**src/rtl/led_pattern_seq.sv**
```systemverilog
// led_pattern_seq: prescaled LED pattern sequencer for a bank of N_LEDS outputs.
// Patterns: BIN_UP, BIN_DOWN, ROTATE, BOUNCE; run/pause, single-step and a
// wrap strobe marking the return to the pattern seed.
// Optional PWM dimming of o_leds is enabled by defining LED_SEQ_PWM_EN
// (adds the i_duty input and one cycle of output latency).
module led_pattern_seq #(
    parameter int unsigned N_LEDS   = 5,
    parameter int unsigned TICK_DIV = 6000000
) (
    input  logic              clk,
    input  logic              rst_n,
    input  logic [1:0]        i_mode,
    input  logic              i_run,
    input  logic              i_step,
`ifdef LED_SEQ_PWM_EN
    input  logic [7:0]        i_duty,
`endif
    output logic              o_tick,
    output logic              o_wrap,
    output logic [N_LEDS-1:0] o_leds
);

    localparam int unsigned       PW         = (TICK_DIV > 1) ? $clog2(TICK_DIV) : 1;
    localparam logic [PW-1:0]     PRESC_LAST = PW'(TICK_DIV - 1);
    localparam logic [PW-1:0]     PRESC_ONE  = PW'(1);
    localparam logic [N_LEDS-1:0] LSB_ONE    = {{(N_LEDS-1){1'b0}}, 1'b1};

    typedef enum logic [1:0] {
        BIN_UP   = 2'd0,
        BIN_DOWN = 2'd1,
        ROTATE   = 2'd2,
        BOUNCE   = 2'd3
    } mode_t;

    typedef enum logic {
        DIR_UP   = 1'b0,
        DIR_DOWN = 1'b1
    } dir_t;

    logic [PW-1:0]     r_presc;
    mode_t             r_mode;
    dir_t              r_dir;
    logic [N_LEDS-1:0] r_pattern;

    mode_t             w_mode_in;
    logic              w_mode_chg;
    logic              w_adv;
    logic              w_onehot;
    logic              w_wrap;
    logic [N_LEDS-1:0] w_next;
    dir_t              w_next_dir;

    function automatic logic [N_LEDS-1:0] seed(input mode_t m);
        case (m)
            BIN_UP:   seed = '0;
            BIN_DOWN: seed = '1;
            default:  seed = LSB_ONE;
        endcase
    endfunction

    assign w_mode_in  = mode_t'(i_mode);
    assign w_mode_chg = (w_mode_in != r_mode);
    // Step requests are only honoured while paused.
    assign w_adv      = i_run ? (r_presc == PRESC_LAST) : i_step;
    assign w_onehot   = (r_pattern != '0) && ((r_pattern & (r_pattern - LSB_ONE)) == '0);

    // Next pattern, bounce direction and wrap flag for the current mode.
    always_comb begin
        w_next     = r_pattern;
        w_next_dir = r_dir;
        w_wrap     = 1'b0;
        case (r_mode)
            BIN_UP: begin
                w_next = r_pattern + LSB_ONE;
                w_wrap = (r_pattern == '1);
            end
            BIN_DOWN: begin
                w_next = r_pattern - LSB_ONE;
                w_wrap = (r_pattern == '0);
            end
            ROTATE: begin
                if (w_onehot) begin
                    w_next = {r_pattern[N_LEDS-2:0], r_pattern[N_LEDS-1]};
                    w_wrap = r_pattern[N_LEDS-1];
                end else begin
                    w_next = LSB_ONE;
                end
            end
            BOUNCE: begin
                if (!w_onehot) begin
                    w_next     = LSB_ONE;
                    w_next_dir = DIR_UP;
                end else if (r_dir == DIR_UP) begin
                    if (r_pattern[N_LEDS-1]) begin
                        w_next     = r_pattern >> 1;
                        w_next_dir = DIR_DOWN;
                    end else begin
                        w_next = r_pattern << 1;
                    end
                end else begin
                    if (r_pattern[0]) begin
                        w_next     = r_pattern << 1;
                        w_next_dir = DIR_UP;
                    end else begin
                        w_next = r_pattern >> 1;
                    end
                end
                // Round trip completes on the bit1 -> bit0 step.
                w_wrap = w_onehot && r_pattern[1] && w_next[0];
            end
            default: begin
                w_next = r_pattern;
            end
        endcase
    end

    // Prescaler, mode tracking, pattern register and strobes.
    // Reset and mode change load identical state, so they share one branch.
    always_ff @(posedge clk) begin
        if (!rst_n || w_mode_chg) begin
            r_presc   <= '0;
            o_tick    <= 1'b0;
            o_wrap    <= 1'b0;
            r_mode    <= w_mode_in;
            r_pattern <= seed(w_mode_in);
            r_dir     <= DIR_UP;
        end else if (w_adv) begin
            r_presc   <= '0;
            o_tick    <= 1'b1;
            o_wrap    <= w_wrap;
            r_pattern <= w_next;
            r_dir     <= w_next_dir;
        end else begin
            o_tick <= 1'b0;
            o_wrap <= 1'b0;
            if (i_run) begin
                r_presc <= r_presc + PRESC_ONE;
            end
        end
    end

`ifdef LED_SEQ_PWM_EN
    logic [7:0] r_pwm_cnt;
    logic       w_pwm_on;

    assign w_pwm_on = (r_pwm_cnt < i_duty);

    // Free-running PWM counter and gated, registered LED outputs.
    always_ff @(posedge clk) begin
        if (!rst_n) begin
            r_pwm_cnt <= '0;
            o_leds    <= '0;
        end else begin
            r_pwm_cnt <= r_pwm_cnt + 8'd1;
            o_leds    <= r_pattern & {N_LEDS{w_pwm_on}};
        end
    end
`else
    assign o_leds = r_pattern;
`endif

endmodule
```
**config.mk**
```make
export PLATFORM = asap7
export DESIGN_NAME = led_pattern_seq
export DESIGN_NICKNAME = d
export VERILOG_FILES = /design/src/rtl/led_pattern_seq.sv
export SDC_FILE = /design/constraint.sdc
export NUM_CORES = 1
export LEC_CHECK = 0
export ABC_AREA = 1
export BUFFER_PORTS_ARGS = -buffer_cell BUFx2_ASAP7_75t_R
export CAP_MARGIN = 20
export CELL_PAD_IN_SITES_DETAIL_PLACEMENT = 0
export CELL_PAD_IN_SITES_GLOBAL_PLACEMENT = 2
export CORE_UTILIZATION = 41
export CORNER = WC
export DETAILED_ROUTE_END_ITERATION = 12
export GPL_TIMING_DRIVEN = 0
export PLACE_DENSITY_LB_ADDON = 0.2
export SLEW_MARGIN = 25
export SYNTH_ARGS = -nofsm -noshare
export SYNTH_HDL_FRONTEND = slang
export SYNTH_SLANG_ARGS = --single-unit
export TNS_END_PERCENT = 1
```
**constraint.sdc**
```tcl
# times in ps, capacitances in fF
create_clock -name clk -period 520 [get_ports clk]
set_input_delay 52 -clock clk [delete_from_list [all_inputs] [get_ports clk]]
set_output_delay 52 -clock clk [all_outputs]
set_load 1 [all_outputs]
```
* Word-level counts from Yosys, hierarchy flattened
Index checks and enable logic that the tools add are counted.
Storage, ports and cells: logic and storage cells 50, memories 0, input port bits 6, memory bits (writable) 0, ROM bits 0, bits in latches 0, bits in registers 33, output and inout bits 7
Operators by class: bitwise gates (word level) 2, equal/unequal tests 7, reduce and logical (&&, ||, !) cells 14, div/mod/pow operators 0, $lt $le $gt $ge 0, multiply operators 0, shift-type cells 0, multiplexer cells 18, add/sub/neg operators 3
Operators with widths (number):
- two-way mux 5 bit | 8
- adder 23 x 1 -> 23 bit, second input constant | 1
- equality test 23 bit, second input constant | 1
- case mux 5 bit (4 select lines) | 1
- zero test 5 bit | 2
- case mux 5 bit (2 select lines) | 1
- two-way mux 1 bit | 7
- adder 5 x 1 -> 5 bit, second input constant | 1
- bitwise AND 5 bit | 1
- equality test 5 bit, second input constant | 1
- nonzero test 5 bit | 1
- subtractor 5 x 1 -> 5 bit, second input constant | 1
- equality test 2 x 1 -> 1 bit, second input constant | 2
- equality test 2 bit, second input constant | 2
- zero test 2 bit | 2
- case mux 1 bit (4 select lines) | 1
- OR reduction 2 bit | 2
- logical AND 1 bit | 3
- inequality test 2 bit | 1
- AND reduction 2 bit | 1
- nonzero test 2 bit | 1
- zero test 1 bit | 1
- logical OR 1 bit | 1
- inverter 1 bit | 1

* Longest topological paths before layout
Gate-level depths: netlist of run 1.
word-level depth 9, depth in mapped cells 9, gate-level depth less buffers 9

* Least setup slack after synthesis of run 1
OpenSTA, ideal clock, no wires.
path type register -> register, start reg r_presc[11], end reg r_presc[7], arrival time 387.7 ps, path buffers 1, cell stages (with the launch flop) 10, setup slack 102.6 ps, period minus slack after synthesis 417.4 ps, required time 490.3 ps, cell sequence DFFHQNx1 -> INVx1 -> NAND2x1 -> NOR3x1 -> NAND2x1 -> OAI21x1 -> NOR2x2 -> BUFx6f -> OAI21x1 -> NOR2x2
Between the ends: longest elaborated chain between the ends 3
Ends and longest elaborated chain:
- start, declared | line 40 | logic [PW-1:0] r_presc;
- start signal, assigned | line 137 | r_presc <= r_presc + PRESC_ONE;
- equality test 23 bit | line 64 | assign w_adv = i_run ? (r_presc == PRESC_LAST) : i_step;
- two-way mux 1 bit | line 64
- OR reduction 2 bit (no line)
Every way passes these cells. A chain may end at the register's enable or synchronous reset.

* Final worst setup path of run 1
start reg r_presc[11], end reg r_presc[19]
Between the ends: longest elaborated chain between the ends 3, elaborated cells between the ends (all ways) 4
Ends and longest elaborated chain:
- branches (longest 3 deep; another with adder 23 x 1 -> 23 bit)
Parallel ways; which one is timed is not known.

==> results.sh, run 1 <==
export IMPL_drc=0
export IMPL_worstSetupPathType="reg2reg"
export IMPL_start_util_pct=41.5
export IMPL_grt_overflow_total=0
export IMPL_grt_pass1_vias=2412
export IMPL_synth_area_um2=39.4
export IMPL_multiInputGateArea_um2=25.9
export IMPL_cp_max_fo=10
export IMPL_postCtsSetupRepairBufs=0
export IMPL_yosysMostFrequentCell="NAND2x1"
export IMPL_cts_buffers=5
export IMPL_cts_htree_levels=2
export IMPL_fin_crit_ps=465
export IMPL_r2r_start="r_presc[11]"
export IMPL_postLayoutCoreUtil_pct=45.4
export IMPL_ys_ff_latch=33
export IMPL_yosysUniqueCellTypes=33
export IMPL_final_max_slew_viol_count=0
export IMPL_hp_start="i_mode[1]"
export IMPL_drt_initial_drc_count=33
export IMPL_vias=2461
export IMPL_dp_hpwl_um=519
export IMPL_reg2reg_depth=9
export IMPL_antennaDiodeCount=0
export IMPL_hold_viol=0
export IMPL_leakage_uw=0.487
export IMPL_hp_class="in2reg"
export IMPL_dp_cells=406
export IMPL_powerDensity_nw_per_um2=3070
export IMPL_setup_viol=0
export IMPL_final_cells=416
export IMPL_insertion_delay_ps=79
export IMPL_detail_route_first_pass_iterations=3
export IMPL_numPortBuffers=12
export IMPL_arrival_ps=518
export IMPL_synth_nets=328
export IMPL_fp_coreArea_um2=95.0
export IMPL_clock_sinks=33
export IMPL_drv_cap=0
export IMPL_areaGrowthSynthToFinish_pct=9.51
export IMPL_ys_warnings_count=1
export IMPL_synth_area_per_cell_um2=0.122
export IMPL_endpoint="r_presc[19]"
export IMPL_startpoint_type="register"
export IMPL_synth_ff_type="DFFHQNx1"
export IMPL_r2r_end="r_presc[19]"
export IMPL_finClkSkew_ps=10.9
export IMPL_total_power_uw=133
export IMPL_cp_startpoint="r_presc[11]"
export IMPL_cts_root_buf="BUFx2"
export IMPL_die_area_um2=139
export IMPL_post_cts_resized=0
export IMPL_rsz0062_at_grt="no"
export IMPL_fillers=517
export IMPL_worst_pin_slew_ps=134
export IMPL_clk_pin_slew_ps=55
export IMPL_fin_area_um2=43.2
export IMPL_cp_end_kind="register"
export IMPL_gp_congestion=0.517
export IMPL_grt_pass1_wl_mm=1.09
export IMPL_viasPerCell=5.92
export IMPL_slew_headroom_pct=58.1
export IMPL_max_clock_path_buffers=2
export IMPL_seq_area_um2=9.62
export IMPL_synth_top_area_share_pct=24.4
export IMPL_timing_fmax_ghz=2.15
export IMPL_r2r_slack_ps=55
export IMPL_run_status="complete, no violations"
export IMPL_die_width_um=11.8
export IMPL_min_period_over_period_pct=89.3
export IMPL_netlist_top_cells_area="DFFHQNx1, NAND2x1, NOR2x1"
export IMPL_final_nets=349
export IMPL_synth_commonest_cells="NAND2x1, INVx1, NOR2x1, DFFHQNx1, OAI21x1"
export IMPL_drive_above_1_share_pct=27.3
export IMPL_ys_seq_area_share_pct=24.4
export IMPL_setup_tns_ps=0
export IMPL_yosysTopAreaCell="DFFHQNx1"
export IMPL_cts_tree="done"
export IMPL_wl_per_cell_um=1.57
export IMPL_ioPinCount=13
export IMPL_track_usage_pct=6.17
export IMPL_grt_max_degree=11
export IMPL_die_y_um=11.8
export IMPL_wl_um=654
export IMPL_ant_nets=0
export IMPL_async_flop_share_pct=0
export IMPL_synthCells=322
export IMPL_vdd_drop_max_mv=0.722
export IMPL_placed_cell_area_um2=42.4
export IMPL_crit_required_ps=574
export IMPL_rows=36
==> logic make-up after synthesis <==
family,after synthesis,synth area share (%)
xor+xnor,5,2.03
flops,33,24.4
buf+inv,63,9.80
compound gates,55,15.9
simple gates,166,47.9
==> worst min path at each step <==
stage               slack, ps         to  cells past startpoint
floorplan                  61  r_mode[0]                      1
global placement           97  r_mode[0]                      2
detailed placement         96  r_mode[0]                      2
CTS                       0.3  r_mode[1]                      2
global route               22  r_mode[0]                      3
finish                     28  r_mode[1]                      3
==> where the power goes <==
group | switching (µW) | total, µW | internal, µW
Sequential | 0.458 | 61.1 | 60.5
Combinational | 24.4 | 38.1 | 13.3
Clock | 20.9 | 33.4 | 12.5
Total | 45.7 | 133 | 86.3
==> per-layer routing <==
metal	GRT usage [%]	wire, µm	up-vias
M7	0	0	-
M6	0	0	0
M5	1.45	10	0
M4	1.63	29	13
M3	11.7	307	65
M2	15.3	307	1329
M1	-	-	1054
==> state kept, by name (all words and copies together), names as in the netlist <==
signal,cells
o_leds,5
o_tick,1
o_wrap,1
r_dir,1
r_mode,2
r_presc,23
==> area by class of cell <==
type	instances	area share, %
clock buffers	7	1.28
multi-input cells	226	60.1
plain buffers	14	3.44
repair buffers	14	2.36
inverters	49	5.50
well taps	72	4.86
flip-flops and latches	33	22.3
clock inverters	1	0.169
==> worst max-delay path: stages, from the launching register on <==
cell and delay (ps):
DFFHQNx1 122, INVx1 28, NAND2x1 40, NOR3x1 37, NAND2x1 24, OAI21x1 51, NOR2x2 43, BUFx6f 47
OAI21x1 28, NOR2x2 16
==> through the flow <==
step	hold slack, ps	setup WS [ps]
floorplan	60.8	103
global placement	96.5	66.1
detailed placement	96.2	59.8
CTS	0.330	48.8
global route	21.8	24.5
finish	28.1	55.5
==> layout by cell type (no fill, tap or decap), types with 8 or more instances in the layout <==
cell type / n
DFFHQNx1: 33
NOR2x2: 9
NOR3x1: 14
AND2x2: 13
AND3x4: 11
AOI21x1: 19
NAND2x1: 43
INVx1: 42
NOR2x1: 42
BUFx2: 26
AND3x1: 8
OAI21x1: 25
==> repair_timing <==
| action | in CTS | in global routing |
|---|---|---|
| hold buffers | 1 | 1 |
| endpoints found under the hold margin | 1 | 1 |
| setup endpoints to repair | 0 | 0 |
(Power assumes the default switching activity.)
==> inputs of run 2 (changes only) <==
CAP_MARGIN = 0   (was 20)
PLACE_DENSITY_LB_ADDON = 0.1   (was 0.2)
clock period = 510 ps   (was 520 ps; I/O delays follow)
==> results.sh, run 2 (synthesized netlist as in run 1, its figures left out) <==
export IMPL_hp_class="in2reg"
export IMPL_cts_root_buf="BUFx2"
export IMPL_fillers=538
export IMPL_rows=36
export IMPL_rsz0062_at_grt="no"
export IMPL_clk_pin_slew_ps=50
export IMPL_cp_end_kind="register"
export IMPL_drv_cap=0
export IMPL_die_y_um=11.8
export IMPL_regMostFlops="r_presc"
export IMPL_vdd_drop_max_mv=0.848
export IMPL_clock_sinks=33
export IMPL_start_util_pct=41.5
export IMPL_vias=2456
export IMPL_wl_per_cell_um=1.59
export IMPL_insertion_delay_ps=77
export IMPL_drc=0
export IMPL_crit_required_ps=566
export IMPL_final_max_slew_viol_count=0
export IMPL_grt_pass1_vias=2342
export IMPL_fin_crit_ps=468
export IMPL_arrival_ps=524
export IMPL_cts_htree_levels=2
export IMPL_detail_route_first_pass_iterations=2
export IMPL_areaGrowthSynthToFinish_pct=9.32
export IMPL_biggestRegsByFlops="r_presc x23, o_leds x5, r_mode x2"
export IMPL_viasPerCell=5.92
export IMPL_leakage_uw=0.486
export IMPL_ioPinCount=13
export IMPL_post_cts_resized=0
export IMPL_dp_hpwl_um=523
export IMPL_antennaDiodeCount=0
export IMPL_largest_reg_flops=23
export IMPL_min_period_over_period_pct=91.8
export IMPL_powerDensity_nw_per_um2=3080
export IMPL_cts_buffers=5
export IMPL_layout_common_cells="NAND2x1, INVx1, NOR2x1, DFFHQNx1, BUFx2"
export IMPL_run_status="complete, no violations"
export IMPL_slew_headroom_pct=53.6
export IMPL_drive_above_1_share_pct=27.1
export IMPL_finClkSkew_ps=7.97
export IMPL_hold_viol=0
export IMPL_worstSetupPathType="reg2reg"
export IMPL_grt_max_degree=11
export IMPL_startpoint_type="register"
export IMPL_grt_pass1_wl_mm=1.11
export IMPL_drt_initial_drc_count=29
export IMPL_setup_tns_ps=0
export IMPL_ant_nets=0
export IMPL_fp_coreArea_um2=95.0
export IMPL_numPortBuffers=12
export IMPL_final_common_cell="NAND2x1"
export IMPL_worst_pin_slew_ps=148
export IMPL_wl_um=661
export IMPL_cts_tree="done"
export IMPL_track_usage_pct=6.28
export IMPL_timing_fmax_ghz=2.14
export IMPL_grt_overflow_total=0
export IMPL_cp_max_fo=10
export IMPL_die_width_um=11.8
export IMPL_max_clock_path_buffers=2
export IMPL_setup_viol=0
export IMPL_gp_congestion=0.534
export IMPL_final_nets=349
export IMPL_postLayoutCoreUtil_pct=45.4
export IMPL_die_area_um2=139
export IMPL_total_power_uw=133
[run 2: changes by cell type in the layout (fill, tap and decap cells not counted)]
| cell | previous run | this run |
|---|---|---|
| INVx3 | 2 | 1 |
[run 2: final timing paths]
path / startpoint / end / slack [ps] / cells past startpoint
setup / recovery: r_presc[11] / r_presc[7] / 42 / 9
hold / removal: i_mode[0] / r_mode[0] / 33 / 3
setup reg to reg: r_presc[11] / r_presc[7] / 42 / 9
hold reg to reg: r_presc[6] / r_presc[6] / 106 / 2
[run 2: power breakdown]
| part | switching [µW] | internal [µW] | total (µW) |
|---|---|---|---|
| clock | 19.9 | 12.1 | 32.0 |
| sequential | 0.476 | 61.7 | 62.3 |
| combinational | 24.6 | 13.6 | 38.6 |
| total | 45.0 | 87.4 | 133 |
[run 2: worst max-delay path, cell delays in order (launching register included)]
cell	delay [ps]
DFFHQNx1	119
INVx1	28
NAND2x1	41
NOR3x1	40
NAND2x1	25
OAI21x1	55
NOR2x2	44
BUFx6f	47
OAI21x1	27
NOR2x2	16
[run 2: timing repair]
action                     4_1_cts  5_1_grt
setup buffers                    0        0
hold endpoints to repair         0        2
hold buffers                     0        2
setup endpoints to repair        0        0
[run 2: routing by layer]
metal	part of all wire (%)	wire length, µm	global-route usage [%]	vias up
M7	0	0	0	-
M6	0	0	0	0
M5	1.4	9	1.42	0
M4	4.1	27	1.72	9
M3	46	305	11.9	60
M2	48	319	15.6	1334
M1	-	-	-	1053
[run 2: metrics by stage]
step	cells	hold slack [ps]	instance area, µm²	setup slack (ps)
floorplan	322	59.8	39.4	92.5
CTS	413	2.51	43.0	36.7
global route	415	24.7	43.1	17.7
detailed placement	406	95.5	42.4	45.7
finish	415	33.0	43.1	41.8
global placement	406	95.4	42.4	50.1
[run 2: final cells by class]
class	instances	area, µm²	share of cell area, %
buffer	14	1.49	3.45
clock buffer	7	0.554	1.29
inverter	49	2.38	5.51
multi-input combinational	226	25.9	60.2
sequential	33	9.62	22.3
tap	72	2.10	4.87
timing repair buffer	14	1.02	2.37
==> inputs of run 3 (changes only) <==
ABC_AREA = not set   (was 1)
CORE_UTILIZATION = 40   (was 41)
SKIP_LAST_GASP = 1   (was not set)
==> results.sh, run 3 <==
export IMPL_die_area_um2=104
export IMPL_pwr_share_comb_pct=18.1
export IMPL_synth_area_um2=26.7
export IMPL_place_ws_ps=-35.5
export IMPL_crit_required_ps=568
export IMPL_yosysTopAreaCell="DFFHQNx1"
export IMPL_r2r_slack_ps=6
export IMPL_dp_cells=277
export IMPL_clkPwrFrac_pct=35.7
export IMPL_finClkSkew_ps=7.66
export IMPL_worstSetupPathType="reg2reg"
export IMPL_wl_um=491
export IMPL_setup_viol=0
export IMPL_ys_warnings_count=1
export IMPL_cp_buffers_inverters=1
export IMPL_power_switching_uw=34.5
export IMPL_swShare_pct=25.6
export IMPL_numPortBuffers=12
export IMPL_cts_buffers=5
export IMPL_drc=0
export IMPL_synth_nets=213
export IMPL_wl_m3_um=231
export IMPL_yosysUniqueCellTypes=25
export IMPL_cp_max_fo=6
export IMPL_layout_common_cells="BUFx2, DFFHQNx1, INVx1, AND3x1, OR3x1"
export IMPL_ys_ff_latch=33
export IMPL_fin_crit_ps=504
export IMPL_detail_route_first_pass_iterations=3
export IMPL_timing_fmax_ghz=1.98
export IMPL_ys_seq_area_share_pct=36.0
export IMPL_drv_cap=0
export IMPL_fin_area_um2=31.4
export IMPL_synth_ff_type="DFFHQNx1"
export IMPL_clock_sinks=33
export IMPL_rows=29
export IMPL_hp_start="i_mode[0]"
export IMPL_insertion_delay_ps=78
export IMPL_grt_pass1_vias=1807
export IMPL_hp_class="in2reg"
export IMPL_path_cells="OR4x1 > OR5x1 > BUFx3 > OR5x1 > OR3x1 > XOR2x2 > AND2x4"
export IMPL_wl_m4_um=32
export IMPL_viasPerCell=6.55
export IMPL_async_flop_share_pct=0
export IMPL_powerDensity_nw_per_um2=4290
export IMPL_dp_hpwl_um=358
export IMPL_reg2reg_depth=7
export IMPL_start_util_pct=42.2
export IMPL_grt_max_degree=12
export IMPL_max_clock_path_buffers=2
export IMPL_antennaDiodeCount=0
export IMPL_final_common_cell="BUFx2"
export IMPL_ioPinCount=13
export IMPL_holdPathEnd="r_mode[0]"
export IMPL_placed_cell_area_um2=29.3
export IMPL_path_common_cell="OR5x1"
export IMPL_wl_m2_um=217
export IMPL_drt_initial_drc_count=43
export IMPL_netlist_top_cells_area="DFFHQNx1, XNOR2x2, AND3x1"
export IMPL_hold_depth=3
export IMPL_min_period_over_period_pct=98.9
export IMPL_run_status="complete, no violations"
export IMPL_synthCells=207
export IMPL_rsz0062_at_grt="yes"
export IMPL_postLayoutCoreUtil_pct=49.6
export IMPL_synth_area_per_cell_um2=0.129
export IMPL_yosysMostFrequentCell="DFFHQNx1"
export IMPL_crit_path_top_delay_cell="DFFHQNx1"
export IMPL_p_int_uw=100
export IMPL_track_usage_pct=6.11
export IMPL_largest_reg_flops=23
export IMPL_wl_per_cell_um=1.64
export IMPL_total_power_uw=135
export IMPL_fillers=354
export IMPL_cts_root_buf="BUFx2"
export IMPL_grt_overflow_total=0
export IMPL_clk_pin_slew_ps=53
export IMPL_worst_pin_slew_ps=121
export IMPL_r2r_start="r_presc[0]"
export IMPL_drive_above_1_share_pct=36.9
export IMPL_power_frac_seq_pct=46.2
export IMPL_slowest_delay_ps=91
export IMPL_grt_pass1_wl_um=802
export IMPL_final_nets=246
export IMPL_startpoint_type="register"
export IMPL_vdd_drop_max_mv=1.08
export IMPL_regMostFlops="r_presc"
export IMPL_vias=1957
export IMPL_gp_congestion=0.566
export IMPL_final_cells=299
export IMPL_areaGrowthSynthToFinish_pct=17.6
export IMPL_synth_top_area_share_pct=36.0
export IMPL_die_y_um=10.2
export IMPL_slew_headroom_pct=62.1
export IMPL_biggestRegsByFlops="r_presc x23, o_leds x5, r_mode x2"
export IMPL_r2r_end="r_presc[22]"
export IMPL_final_max_slew_viol_count=0
export IMPL_finalWorstSetupSlack_ps=5.80
export IMPL_cts_tree="done"
export IMPL_cts_htree_levels=2
export IMPL_fp_coreArea_um2=63.4
export IMPL_leakage_uw=0.378
export IMPL_ant_nets=0
export IMPL_arrival_ps=562
export IMPL_hold_viol=0
export IMPL_critical_path_top_delay_family="simple AND/OR/NAND/NOR gates"
export IMPL_cp_end_kind="register"
export IMPL_synth_commonest_cells="DFFHQNx1, AND3x1, INVx1, OR3x1"
export IMPL_die_width_um=10.2
==> run 3: changes by cell type in the layout (fill, tap and decap cells not counted), sizes merged, moves of 7 or more <==
cell   previous run  this run
AOI21            19         2
OR4               2        12
NOR2             51        10
NAND3             7         0
NAND2            45         9
OR3               7        14
OAI21            25         8
XNOR2             2        11
BUF              35        45
INV              49        19
NOR3             18         1
==> run 3: worst register-to-register path, stage delays in order (launching register included) <==
cell,delay (ps)
DFFHQNx1,91
OR4x1,74
OR5x1,71
BUFx3,38
OR5x1,75
OR3x1,56
XOR2x2,54
AND2x4,27
==> run 3: per-layer routing <==
metal | up-vias | share of wire (%) | track usage [%]
M6 | 0 | 0 | 0
M5 | 0 | 1.8 | 1.47
M2 | 1075 | 44 | 14.8
M7 | - | 0 | 0
M1 | 793 | - | -
M3 | 74 | 47 | 11.5
M4 | 15 | 6.5 | 2.10
==> run 3: through the flow <==
stage,setup TNS (ps),hold slack [ps]
final,0,27.8
after global routing,-4.15,23.7
after CTS,0,0.173
after detailed placement,-35.5,94.6
after global placement,-38.0,94.1
after floorplan,-14.5,59.8
==> run 3: power by group through the flow <==
stage	Clock [µW]	Combinational, µW	Sequential [µW]
floorplan	0	19.2	64.9
global placement	0	23.5	65.0
detailed placement	0	23.5	65.0
CTS	49.1	23.9	62.3
global route	50.5	25.5	62.4
finish	48.2	24.4	62.3
==> run 3: final cells by class <==
cell class	count	area [µm²]	share of cell area, %
flip-flops and latches	33	9.62	30.6
multi-input cells	144	15.6	49.5
well taps	58	1.69	5.38
repair buffers	27	1.97	6.26
inverters	18	0.787	2.50
clock buffers	7	0.919	2.92
clock inverters	1	0.0729	0.232
plain buffers	11	0.816	2.60
==> run 3: cell families after synthesis <==
kind of cell / after synthesis / synth area share (%)
simple gates: 93 / 32.6
flops: 33 / 36.0
compound gates: 32 / 13.8
buf+inv: 30 / 6.27
xor+xnor: 19 / 11.4
==> run 3: worst max-delay path by stage <==
stage / from / end / slack, ps / cells past startpoint
2_1_floorplan: r_presc[0] / r_presc[22] / -15 / 7
3_3_place_gp: r_presc[0] / r_presc[22] / -38 / 7
3_5_place_dp: r_presc[0] / r_presc[22] / -36 / 7
4_1_cts: r_presc[0] / r_presc[22] / 0.3 / 7
5_1_grt: r_presc[0] / r_presc[22] / -3 / 7
6_report: r_presc[0] / r_presc[22] / 6 / 7
==> run 3: what timing repair did <==
item | CTS | global route
hold buffers | 1 | 1
setup endpoints to repair | 12 | 8
endpoints found under the hold margin | 1 | 1
gates resized for setup | 1 | 1
pin swaps | 2 | 5
setup buffers | 7 | 6
